$ cat config.mk
export PLATFORM = ihp-sg13g2
export DESIGN_NAME = ara_inval_buffer
export DESIGN_NICKNAME = d
export VERILOG_FILES = /design/src/rtl/ara_pkg.sv /design/src/rtl/ara_inval_match.sv /design/src/rtl/ara_inval_buffer.sv
export SDC_FILE = /design/constraint.sdc
export NUM_CORES = 1
export LEC_CHECK = 0
export ABC_AREA = 1
export BUFFER_PORTS_ARGS = -buffer_cell sg13g2_buf_2
export CORE_AREA = 20 20 341 280
export CTS_CLUSTER_SIZE = 7
export DETAILED_ROUTE_END_ITERATION = 10
export DIE_AREA = 0 0 361 300
export GPL_TIMING_DRIVEN = 0
export PLACE_DENSITY = 0.75
export SLEW_MARGIN = 0
export SYNTH_ARGS = -nofsm -noshare
export SYNTH_HDL_FRONTEND = slang
export SYNTH_SLANG_ARGS = --single-unit
$ cat constraint.sdc
create_clock -name clk_i -period 12.9 [get_ports clk_i]
set_input_delay 0.645 -clock clk_i [delete_from_list [all_inputs] [get_ports clk_i]]
set_output_delay 0.645 -clock clk_i [all_outputs]
set_load 0.01 [all_outputs]
$ cat src/rtl/ara_pkg.sv
// ---------------------------------------------------------------------------
// ara_pkg
// Shared types and helpers for the Ara invalidation buffer.
//   inval_entry_t : one buffer slot (valid flag + line-aligned address)
//   line_align()  : clears the byte-offset bits of an address for a given
//                   L1 line size in bytes (must be a power of two)
// InvalAddrWidth is the storage width of an entry; any AddrWidth used by the
// buffer must not exceed it.
// ---------------------------------------------------------------------------
package ara_pkg;

    localparam int unsigned InvalAddrWidth = 64;

    typedef struct packed {
        logic                      valid;
        logic [InvalAddrWidth-1:0] line_addr;
    } inval_entry_t;

    function automatic logic [InvalAddrWidth-1:0] line_align(
        input logic [InvalAddrWidth-1:0] addr,
        input int unsigned               line_bytes
    );
        logic [InvalAddrWidth-1:0] offset_mask;
        offset_mask = InvalAddrWidth'(line_bytes) - InvalAddrWidth'(1);
        return addr & ~offset_mask;
    endfunction

endpackage

$ cat src/rtl/ara_inval_match.sv
// ---------------------------------------------------------------------------
// ara_inval_match
// Combinational Depth-way comparator: reports whether an aligned address is
// already held in a valid entry other than the head.
//   i_entries  : buffer contents
//   i_head_idx : index of the current head (excluded from matching, since the
//                D-cache may be consuming it in the same cycle)
//   i_addr     : line-aligned candidate address
//   o_hit      : 1 when a non-head valid entry holds i_addr
// ---------------------------------------------------------------------------
module ara_inval_match
    import ara_pkg::*;
#(
    parameter int unsigned Depth = 4,
    localparam int unsigned PtrW = $clog2(Depth)
) (
    input  inval_entry_t              i_entries [Depth],
    input  logic [PtrW-1:0]           i_head_idx,
    input  logic [InvalAddrWidth-1:0] i_addr,
    output logic                      o_hit
);

    logic [Depth-1:0] w_match;

    generate
        for (genvar gi = 0; gi < Depth; gi++) begin : g_cmp
            assign w_match[gi] = i_entries[gi].valid
                              && (i_entries[gi].line_addr == i_addr)
                              && (i_head_idx != PtrW'(gi));
        end
    endgenerate

    assign o_hit = |w_match;

endmodule

$ cat src/rtl/ara_inval_buffer.sv
// ---------------------------------------------------------------------------
// ara_inval_buffer
// Circular FIFO of cache-line invalidations between the AXI invalidation
// filter and the CVA6 L1 D-cache. Addresses are line-aligned on entry and a
// request for a line already waiting (other than the head) is merged.
//   clk_i / rst_i  : clock, asynchronous active-high reset
//   en_i           : coherence enable; when low, inputs are accepted & dropped
//   in_*           : valid/ready input from the filter
//   out_*          : valid/ready output to the D-cache (registered)
//   count_o        : occupied entries
//   merge_cnt_o    : saturating count of merged requests
// ---------------------------------------------------------------------------
module ara_inval_buffer
    import ara_pkg::*;
#(
    parameter int unsigned AddrWidth   = 64,
    parameter int unsigned L1LineWidth = 16,
    parameter int unsigned Depth       = 4,
    parameter int unsigned CntWidth    = 16,
    localparam int unsigned PtrW       = $clog2(Depth),
    localparam int unsigned CountW     = PtrW + 1
) (
    input  logic                 clk_i,
    input  logic                 rst_i,
    input  logic                 en_i,
    input  logic [AddrWidth-1:0] in_addr_i,
    input  logic                 in_valid_i,
    output logic                 in_ready_o,
    output logic [AddrWidth-1:0] out_addr_o,
    output logic                 out_valid_o,
    input  logic                 out_ready_i,
    output logic [CountW-1:0]    count_o,
    output logic [CntWidth-1:0]  merge_cnt_o
);

    // Pointers carry one extra wrap bit so full and empty are distinguishable.
    logic [PtrW:0]          r_wr_ptr;
    logic [PtrW:0]          r_rd_ptr;
    inval_entry_t           r_entries [Depth];
    logic [AddrWidth-1:0]   r_out_addr;
    logic [CntWidth-1:0]    r_merge_cnt;

    logic [InvalAddrWidth-1:0] w_in_ext;
    logic [InvalAddrWidth-1:0] w_in_aligned;
    logic [PtrW-1:0]           w_wr_idx;
    logic [PtrW-1:0]           w_rd_idx;
    logic [PtrW-1:0]           w_rd_idx_next;
    logic [CountW-1:0]         w_count;
    logic                      w_full;
    logic                      w_empty;
    logic                      w_hit;
    logic                      w_in_hs;
    logic                      w_push;
    logic                      w_merge;
    logic                      w_pop;

    assign w_in_ext      = InvalAddrWidth'(in_addr_i);
    assign w_in_aligned  = line_align(w_in_ext, L1LineWidth);
    assign w_wr_idx      = r_wr_ptr[PtrW-1:0];
    assign w_rd_idx      = r_rd_ptr[PtrW-1:0];
    assign w_rd_idx_next = w_rd_idx + 1'b1;
    assign w_count       = r_wr_ptr - r_rd_ptr;
    assign w_full        = (w_count == CountW'(Depth));
    assign w_empty       = (w_count == '0);

    ara_inval_match #(
        .Depth (Depth)
    ) u_match (
        .i_entries  (r_entries),
        .i_head_idx (w_rd_idx),
        .i_addr     (w_in_aligned),
        .o_hit      (w_hit)
    );

    // A merge needs no free slot, so a hit is accepted even when full.
    assign in_ready_o = !en_i || !w_full || w_hit;
    assign w_in_hs    = in_valid_i && in_ready_o;
    assign w_push     = w_in_hs && en_i && !w_hit;
    assign w_merge    = w_in_hs && en_i && w_hit;
    assign w_pop      = !w_empty && out_ready_i;

    always_ff @(posedge clk_i or posedge rst_i) begin
        if (rst_i) begin
            r_wr_ptr    <= '0;
            r_rd_ptr    <= '0;
            r_out_addr  <= '0;
            r_merge_cnt <= '0;
            for (int i = 0; i < int'(Depth); i++) begin
                r_entries[i] <= '0;
            end
        end else begin
            if (w_push) begin
                r_wr_ptr <= r_wr_ptr + 1'b1;
            end
            if (w_pop) begin
                r_rd_ptr <= r_rd_ptr + 1'b1;
            end
            if (w_merge && (r_merge_cnt != '1)) begin
                r_merge_cnt <= r_merge_cnt + 1'b1;
            end

            // Write and pop never target the same slot: a write lands on the
            // head slot only when the FIFO is empty, and then nothing pops.
            for (int i = 0; i < int'(Depth); i++) begin
                if (w_push && (int'(w_wr_idx) == i)) begin
                    r_entries[i].valid     <= 1'b1;
                    r_entries[i].line_addr <= w_in_aligned;
                end else if (w_pop && (int'(w_rd_idx) == i)) begin
                    r_entries[i].valid <= 1'b0;
                end
            end

            // Head address register: loads whatever becomes the head next
            // cycle and otherwise holds, so it keeps its last value when empty.
            if (w_push && (w_empty || (w_pop && (w_count == CountW'(1))))) begin
                r_out_addr <= w_in_aligned[AddrWidth-1:0];
            end else if (w_pop && (w_count > CountW'(1))) begin
                r_out_addr <= r_entries[w_rd_idx_next].line_addr[AddrWidth-1:0];
            end
        end
    end

    assign out_valid_o = !w_empty;
    assign out_addr_o  = r_out_addr;
    assign count_o     = w_count;
    assign merge_cnt_o = r_merge_cnt;

endmodule

==> impl_metrics.ini, run 1 <==
[detailed_routing]
drcViolationCount = 0
drt-wirelength-per-cell_um = 41.8
via_per_inst = 7.13
dr.pass1.iters = 5
drt_wl_total_um = 154000
ant_nets = 0
dr_total_vias = 26200
drt_iter0_drc = 3125

[clock_network]
cts.hold.buffers_added = 0
clk_pin_slew_worst_paths_ns = 0.02
cts_made_buffers = 56
clock_path_buffers = 3
clkSinkCount = 326
root_buffer = buf_16
h-tree-depth = 3
postCtsSetupBuffers = 0
cts_tree = done
clock_latency_ns = 0.29
cts-resized-gates = 0

[final_layout]
multi_input_area_um2 = 20600
n_fill_cell = 4807
final_nets = 3745
seq_area_um2 = 16000
most-common-layout-cells = 917 x nand2_1, 416 x buf_1, 326 x dfrbpq_1, 302 x nand3_1, 301 x nor2_1
layout_commonest_cell = nand2_1
syn2layout_area_growth_pct = 13.0
layout-drive-gt1-share_pct = 9.36
antennaDiodeCount = 0
final_util_pct = 55.9

[setup_path]
crit_path_max_fanout = 8
path_delay_family = buffers and inverters
endpoint_kind = flop
max_stage_delay_ns = 0.43
cpMostUsedCell = nand2_1
worstSetupPathType = input port to flop
critical_path_arrival_ns = 4.85
cp_slowest_cell = buf_1
critPathBufInv = 12
worstSetupStartpointType = input port
cp_data_required_time_ns = 13.06

[floorplanning]
fp.dieH_um = 300
io_pins = 154
start_util_pct = 49.5
num_tap_cells = 0
rows = 68
die_w_um = 361
die-area_um2 = 108000
core-area_um2 = 82400

[sta]
layout_min_cycle_time_ns = 4.69
finalHoldViolCount = 0
maxSlewHeadroom_pct = 77.6
rsz0062_at_grt = false
max_freq_ghz = 0.213
drv_fanout = 0
fin_tns_setup_ns = 0
fin_skew_ns = 0.0136
finalSetupViolCount = 0
setup_slack_ns = 8.21
finalMaxSlewViolations = 0
tightest_slew_ns = 0.562
post-route-period-util_pct = 36.3

[power_and_ir_drop]
finalPower_mw = 5.58
leakagePower_nw = 2490
max-vdd-ir-drop_mv = 3.86
p_per_area_nw_per_um2 = 121

[global_routing]
track_usage_pct = 18.0
grt_max_degree = 9
grt_overflow = 0
grt_pass1_vias = 24400
grt_antenna_before_repair = 1
grt_pass1_wl_um = 210000

[logic_synthesis]
post_synth_num_cell_types = 28
synth_area_per_cell_um2 = 12.5
synthCells = 3271
synth_seq_area_share_pct = 39.1
ys_ff_latch = 326
yosys-top-cells-area = dfrbpq_1 39%, nand2_1 16%, nand3_1 6.7%
ys_warn_count = 1
synth_top_area_cell = dfrbpq_1
synth_area_um2 = 40800
synth_top_area_share_pct = 39.1

[place]
portBuffers = 94
dp_hpwl_um = 127000
gp_congestion = 0.776
dp_slack_ns = 8.10

[worst_hold_path]
hold_class = flop to flop

[job]
cap_violations = 0

[run_status]
status = finished, final reports clean
per-stage QoR:
step           hold slack [ns]  instance area, µm²  cells
2_1_floorplan            0.264               40800   3274
3_3_place_gp             0.278               41700   3368
3_5_place_dp             0.278               43500   3618
4_1_cts                  0.285               46100   3676
5_1_grt                  0.303               46100   3676
6_report                 0.283               46100   3676
power by group:
| part | internal, mW | switching [mW] |
|---|---|---|
| clock | 0.648 | 0.331 |
| sequential | 2.00 | 0.245 |
| combinational | 0.758 | 1.59 |
| total | 3.41 | 2.17 |
state kept, by name, indices dropped and copies added (netlist names):
signal	cells
r_entries	244
r_wr_ptr	3
merge_cnt_o	16
r_rd_ptr	3
out_addr_o	60
layer usage:
layer	GRT usage [%]	share of wire, %	wire [µm]	up-vias
Metal1	-	-	-	11600
Metal2	35.1	34	52800	11800
Metal3	30.1	45	68900	2332
Metal4	4.36	14	22300	483
Metal5	2.98	6.3	9690	-
worst paths after layout:
check	from	cells past startpoint	slack (ns)	to
setup / recovery	in_addr_i[43]	25	8.21	r_entries[110]$_DFFE_PP0P_
hold / removal	r_wr_ptr[2]$_DFFE_PP0P_	1	0.28	r_wr_ptr[2]$_DFFE_PP0P_
setup reg to reg	r_rd_ptr[1]$_DFFE_PP0P_	25	8.64	r_entries[110]$_DFFE_PP0P_
hold reg to reg	r_wr_ptr[2]$_DFFE_PP0P_	1	0.28	r_wr_ptr[2]$_DFFE_PP0P_
max in group asynchronous	rst_i	8	10.92	out_addr_o[19]$_DFFE_PP0P_
min in group asynchronous	rst_i	4	1.03	r_entries[256]$_DFFE_PP0P_
synth_stat cells (all sizes together):
master  number
inv        232
nand4       71
nand3b       5
tielo        1
and2        29
nand2b     112
nor2       302
o21ai      175
xor2        54
a22oi      148
buf        320
a21oi      115
nor4         1
nand3      302
xnor2       57
nor3        37
nand2      940
dfrbpq     326
and3         1
nor2b       43
cells by family (layout without fill, tap and decap cells):
group	Yosys count	after routing	synth area share [%]
AND/OR/NAND/NOR	1843	1843	36.1
buffers and inverters	552	954	10.4
AO/OA/AOI/OAI	438	438	10.4
flip-flops	326	326	39.1
XOR/XNOR	111	111	3.95
other	1	4	0.0178
area by class of cell:
| class | instances | area share [%] |
|---|---|---|
| inverter | 232 | 2.78 |
| multi-input combinational | 2392 | 44.6 |
| clock buffer | 58 | 5.66 |
| buffer | 320 | 6.44 |
| timing repair buffer | 344 | 5.78 |
| sequential | 326 | 34.6 |
| tie | 4 | 0.0630 |
No activity file was read; power rests on OpenSTA's default activity.
==> inputs of run 2 (changes only) <==
--- a/config.mk
+++ b/config.mk
@@ -5,14 +5,14 @@
 export SDC_FILE = /design/constraint.sdc
 export NUM_CORES = 1
 export LEC_CHECK = 0
-export ABC_AREA = 1
+export ABC_AREA = 0
 export BUFFER_PORTS_ARGS = -buffer_cell sg13g2_buf_2
-export CORE_AREA = 20 20 341 280
+export CORE_AREA = 20 20 328 269
 export CTS_CLUSTER_SIZE = 7
 export DETAILED_ROUTE_END_ITERATION = 10
-export DIE_AREA = 0 0 361 300
+export DIE_AREA = 0 0 348 289
 export GPL_TIMING_DRIVEN = 0
-export PLACE_DENSITY = 0.75
+export PLACE_DENSITY = 0.79
 export SLEW_MARGIN = 0
 export SYNTH_ARGS = -nofsm -noshare
 export SYNTH_HDL_FRONTEND = slang
==> constraint.sdc (replaced) <==
create_clock -name clk_i -period 3.85 [get_ports clk_i]
set_input_delay 0.1925 -clock clk_i [delete_from_list [all_inputs] [get_ports clk_i]]
set_output_delay 0.1925 -clock clk_i [all_outputs]
set_load 0.01 [all_outputs]
==> impl_metrics.ini, run 2 <==
[place]
dp_hpwl_um = 84300
portBuffers = 120
placed_area_um2 = 39800
dp_slack_ns = 0.897
gp_congestion = 0.727
post-place-cells = 1936

[detailed_routing]
ant_nets = 0
metal3_length_um = 47100
drcViolationCount = 0
via_per_inst = 7.77
dr_total_vias = 15500
wl_metal2_um = 43600
drt-wirelength-per-cell_um = 51.5
drt_iter0_drc = 1396
drt_wl_total_um = 103000
dr.pass1.iters = 5
wl_metal4_um = 7890

[sta]
fin_skew_ns = 0.0104
post-route-period-util_pct = 72.5
tightest_slew_ns = 0.597
finalMaxSlewViolations = 0
layout_min_cycle_time_ns = 2.79
maxSlewHeadroom_pct = 76.2
finalSetupViolCount = 0
finalHoldViolCount = 0
max_freq_ghz = 0.358
drv_fanout = 0
fin_tns_setup_ns = 0
setup_slack_ns = 1.06
rsz0062_at_grt = false

[run_status]
status = finished, final reports clean

[final_layout]
layout-drive-gt1-share_pct = 16.8
most-common-layout-cells = 359 x mux2_1, 326 x dfrbpq_1, 194 x buf_1, 132 x buf_2, 124 x buf_16
syn2layout_area_growth_pct = 13.2
layout_commonest_cell = mux2_1
stdcell_count = 1994
final_nets = 2063
stdcell_area_um2 = 42400
antennaDiodeCount = 0
regMostFlops = r_entries
n_fill_cell = 3743
final_util_pct = 56.1
largest_reg_flops = 244

[power_and_ir_drop]
leakagePower_nw = 2470
max-vdd-ir-drop_mv = 5.63
p_per_area_nw_per_um2 = 435

[setup_path]
worstSetupStartpointType = flop
cpMostUsedCell = buf_1
cp_data_required_time_ns = 4.01
path_delay_family = buffers and inverters
crit_path_max_fanout = 8
worstPathCellList = buf_4 > buf_1 > inv_1 > a22oi_1 > and4_1 > nand4_1 > nor4_2 > nor4_2 > buf_8 > buf_1 > nand4_1 > buf_8 > buf_16 > buf_1 > mux2_1
cp_slowest_cell = buf_1
critPathBufInv = 8
worstSetupPathType = flop to flop
max_stage_delay_ns = 0.28
critical_path_arrival_ns = 2.95
endpoint_kind = flop

[global_routing]
grt_overflow = 0
grt_pass1_wl_um = 142000
grt_antenna_before_repair = 0
track_usage_pct = 13.0
grt_pass1_vias = 15800
grt_max_degree = 9

[logic_synthesis]
yosys-top-cells-count = 359 x mux2_1, 326 x dfrbpq_1, 120 x nand2b_1
yosys-top-cells-area = dfrbpq_1 43%, mux2_1 17%, buf_16 8.1%
ys_ff_latch = 326
synth_top_area_cell = dfrbpq_1
ys_warn_count = 1
ys_dominant_reg_cell = dfrbpq_1
synthCells = 1642
synth_seq_area_share_pct = 42.6
synth_xor_area_share_pct = 6.36
yosys.area_share.simple_pct = 14.4
muxShareOfSynthArea_pct = 23.7
yosysMostFrequentCell = mux2_1
synth_compound_area_share_pct = 0.464
post_synth_num_cell_types = 38
synth_area_per_cell_um2 = 22.8
synth_area_um2 = 37500
synth_comb_area_leader = multiplexers
synth_top_area_share_pct = 42.6

[floorplanning]
start_util_pct = 49.5
io_pins = 154
rows = 65
die_w_um = 348
fp.dieH_um = 289
num_tap_cells = 0
die-area_um2 = 101000
core-area_um2 = 75600

[job]
cap_violations = 0

[clock_network]
cts_made_buffers = 56
cts_tree = done
cts.hold.buffers_added = 0
root_buffer = buf_16
cts-resized-gates = 0
h-tree-depth = 3
clock_latency_ns = 0.28
clk_pin_slew_worst_paths_ns = 0.03
clock_path_buffers = 3
clkSinkCount = 326
postCtsSetupBuffers = 0

[worst_hold_path]
hold_class = input port to flop
[run 2: metal layers]
metal / track usage (%) / part of all wire [%] / vias to the layer above
Metal1: - / - / 6960
Metal2: 27.3 / 43 / 7278
Metal3: 22.1 / 46 / 1021
Metal4: 1.68 / 7.7 / 242
Metal5: 1.23 / 3.9 / -
[run 2: worst register-to-register path, stage delays in order, from the launching register on]
cell,delay (ns)
dfrbpq_1,0.17
buf_4,0.10
buf_1,0.24
inv_1,0.10
a22oi_1,0.24
and4_1,0.22
nand4_1,0.16
nor4_2,0.21
nor4_2,0.11
buf_8,0.10
buf_1,0.14
nand4_1,0.11
buf_8,0.15
buf_16,0.11
buf_1,0.28
mux2_1,0.24
[run 2: cells by family after synthesis]
group	Yosys count
multiplexers	422
other	1
XOR/XNOR	164
AND/OR/NAND/NOR	537
buffers and inverters	175
AO/OA/AOI/OAI	17
flip-flops	326
[run 2: through the flow]
stage                     power [mW]  hold WS, ns
after global placement          14.7        0.282
final                           18.4        0.100
after CTS                       18.3       0.0627
after floorplan                 12.7        0.268
after global routing            19.0       0.0601
after detailed placement        15.0        0.287
[run 2: cell type report]
type                       instances  area [µm²]  area share [%]
tie                                4        29.0          0.0684
clock buffer                      58        2610            6.15
multi-input combinational       1140       16800            39.6
timing repair buffer             291        2330            5.49
inverter                          17        94.3           0.222
sequential                       326       16000            37.7
buffer                           158        4570            10.8
[run 2: final timing paths]
path	start	to	slack, ns	cells past startpoint
hold reg to reg	r_rd_ptr[2]$_DFFE_PP0P_	r_rd_ptr[2]$_DFFE_PP0P_	0.29	1
min in group asynchronous	rst_i	r_entries[45]$_DFFE_PP0P_	0.65	4
setup reg to reg	r_rd_ptr[1]$_DFFE_PP0P_	r_entries[98]$_DFFE_PP0P_	1.06	15
setup / recovery	r_rd_ptr[1]$_DFFE_PP0P_	r_entries[98]$_DFFE_PP0P_	1.06	15
max in group asynchronous	rst_i	r_entries[115]$_DFFE_PP0P_	2.26	8
hold / removal	in_addr_i[37]	out_addr_o[37]$_DFFE_PP0P_	0.10	2
[run 2: power breakdown]
group / switching, mW / internal (mW)
clock network: 1.09 / 2.17
logic: 3.25 / 4.03
registers: 1.01 / 6.90
==> inputs of run 3 (changes only) <==
==> constraint.sdc (replaced) <==
create_clock -name clk_i -period 2.5 [get_ports clk_i]
set_input_delay 0.125 -clock clk_i [delete_from_list [all_inputs] [get_ports clk_i]]
set_output_delay 0.125 -clock clk_i [all_outputs]
set_load 0.01 [all_outputs]
==> impl_metrics.ini, run 3 (same netlist as run 2, synthesis figures left out) <==
[setup_path]
crit_path_max_fanout = 8
rr_startpoint = r_entries[230]$_DFFE_PP0P_
r2r_slack_ns = -0.003
worstSetupPathType = input port to flop
cp_data_required_time_ns = 2.66
endpoint_kind = flop
r2r_end = r_entries[229]$_DFFE_PP0P_
critical_path_arrival_ns = 2.66
ff2ff_path_depth = 13
worstSetupStartpointType = input port

[power_and_ir_drop]
switchingPower_mw = 8.24
finalPower_mw = 28.5
intPower_mw = 20.2
max-vdd-ir-drop_mv = 11.1
leakagePower_nw = 2460
p_comb_share_pct = 39.5
power_frac_clock_pct = 17.7
p_seq_share_pct = 42.8
p_per_area_nw_per_um2 = 667
p_sw_share_pct = 28.9

[final_layout]
final_util_pct = 56.5
layout-drive-gt1-share_pct = 18.0
n_fill_cell = 3730
largest_reg_flops = 244
regMostFlops = r_entries
most-common-layout-cells = 359 x mux2_1, 326 x dfrbpq_1, 170 x buf_1, 153 x buf_2, 124 x buf_16
final_nets = 2077
antennaDiodeCount = 0
layout_commonest_cell = mux2_1
stdcell_count = 2008
syn2layout_area_growth_pct = 14.0

[clock_network]
cts_made_buffers = 56
clk_pin_slew_worst_paths_ns = 0.02
h-tree-depth = 3
clock_latency_ns = 0.28
cts_tree = done
root_buffer = buf_16
clock_path_buffers = 3
clkSinkCount = 326

[detailed_routing]
drt-wirelength-per-cell_um = 50.9
dr.pass1.iters = 5
drt_wl_total_um = 102000
dr_total_vias = 15400
drt_iter0_drc = 1458
ant_nets = 0
via_per_inst = 7.65
drcViolationCount = 0

[floorplanning]
io_pins = 154
num_tap_cells = 0
core-area_um2 = 75600
die-area_um2 = 101000
rows = 65
fp.dieH_um = 289
die_w_um = 348
start_util_pct = 49.5

[sta]
drv_fanout = 0
max_freq_ghz = 0.400
fin_tns_setup_ns = -0.00268
rsz0062_at_grt = false
timing.hold.ws_ns = 0.0392
fin_skew_ns = 0.00866
setup_slack_ns = -0.00268
finalMaxSlewViolations = 0
maxSlewHeadroom_pct = 79.1
post-route-period-util_pct = 100
finalHoldViolCount = 0
tightest_slew_ns = 0.524
layout_min_cycle_time_ns = 2.50
finalSetupViolCount = 1

[worst_hold_path]
hold_end = out_addr_o[33]$_DFFE_PP0P_
whs_path_depth = 2
hold_class = input port to flop
hp-start = in_addr_i[33]

[place]
gp_congestion = 0.725
portBuffers = 120
post-place-cells = 1935
dp_hpwl_um = 84100

[run_status]
violations = setup timing
status = finished, violations left

[global_routing]
grt_overflow = 0
track_usage_pct = 12.9
grt_pass1_vias = 15800
grt_max_degree = 9
grt_antenna_before_repair = 0
grt_pass1_wl_um = 141000

[job]
cap_violations = 0
## run 3: changes by cell type in the layout (fill, tap and decap cells not counted), sizes merged
cell | previous run | this run
buf | 507 | 511
dlygate4sd3 | 0 | 10
## run 3: critical path, stage by stage
cell     delay, ns
buf_2         0.10
buf_8         0.10
buf_1         0.22
xnor2_1       0.30
nand4_1       0.16
nor4_1        0.19
nand4_1       0.17
nor4_2        0.21
nor4_2        0.12
buf_8         0.11
nand4_1       0.07
buf_8         0.14
buf_16        0.10
buf_1         0.30
mux2_1        0.24
## run 3: worst max path at each step
stage | startpoint | endpoint | slack [ns] | cells after the start
after floorplan | rst_i | merge_cnt_o[0]$_DFFE_PP0P_ | 0.75 | 1
after global placement | rst_i | out_addr_o[51]$_DFFE_PP0P_ | -0.02 | 2
after detailed placement | in_addr_i[14] | r_entries[101]$_DFFE_PP0P_ | -0.41 | 16
after CTS | r_entries[230]$_DFFE_PP0P_ | r_entries[83]$_DFFE_PP0P_ | 0.03 | 14
after global routing | in_addr_i[60] | merge_cnt_o[7]$_DFFE_PP0P_ | 0.007 | 14
final | in_addr_i[16] | r_entries[229]$_DFFE_PP0P_ | -0.003 | 15
## run 3: layout make-up
class / instances / area [µm²] / share of cell area, %
Clock buffer: 58 / 2610 / 6.11
Multi-Input combinational cell: 1140 / 16800 / 39.4
Sequential cell: 326 / 16000 / 37.4
Tie cell: 4 / 29.0 / 0.0680
Timing Repair Buffer: 305 / 2620 / 6.13
Inverter: 17 / 98.0 / 0.229
Buffer: 158 / 4570 / 10.7
## run 3: power groups by stage
stage	clock network, mW	logic (mW)	registers, mW
4_1_cts	5.00	11.1	12.1
6_report	5.03	11.3	12.2
5_1_grt	5.18	11.8	12.3
3_5_place_dp	0	11.0	12.1
3_3_place_gp	0	10.5	12.1
2_1_floorplan	0	7.87	11.7
## run 3: per-layer routing
| layer | share of wire, % | wire length (µm) | track usage, % |
|---|---|---|---|
| Metal5 | 4.1 | 4190 | 1.43 |
| Metal2 | 43 | 43500 | 27.1 |
| Metal4 | 7.7 | 7880 | 1.53 |
| Metal3 | 46 | 46600 | 21.9 |
## run 3: through the flow
stage / setup WS, ns / cell area [µm²]
2_1_floorplan: 0.750 / 37500
3_3_place_gp: -0.0161 / 38600
3_5_place_dp: -0.412 / 39800
4_1_cts: 0.0295 / 42600
5_1_grt: 0.00721 / 42700
6_report: -0.00268 / 42700
## run 3: timing repair
item / CTS / global route
hold buffers: 6 / 4
endpoints found under the setup margin: 173 / 195
gates cloned: 0 / 0
setup buffers: 3 / 2
pin swaps: 4 / 7
endpoints found under the hold margin: 6 / 4
resized for setup: 23 / 7
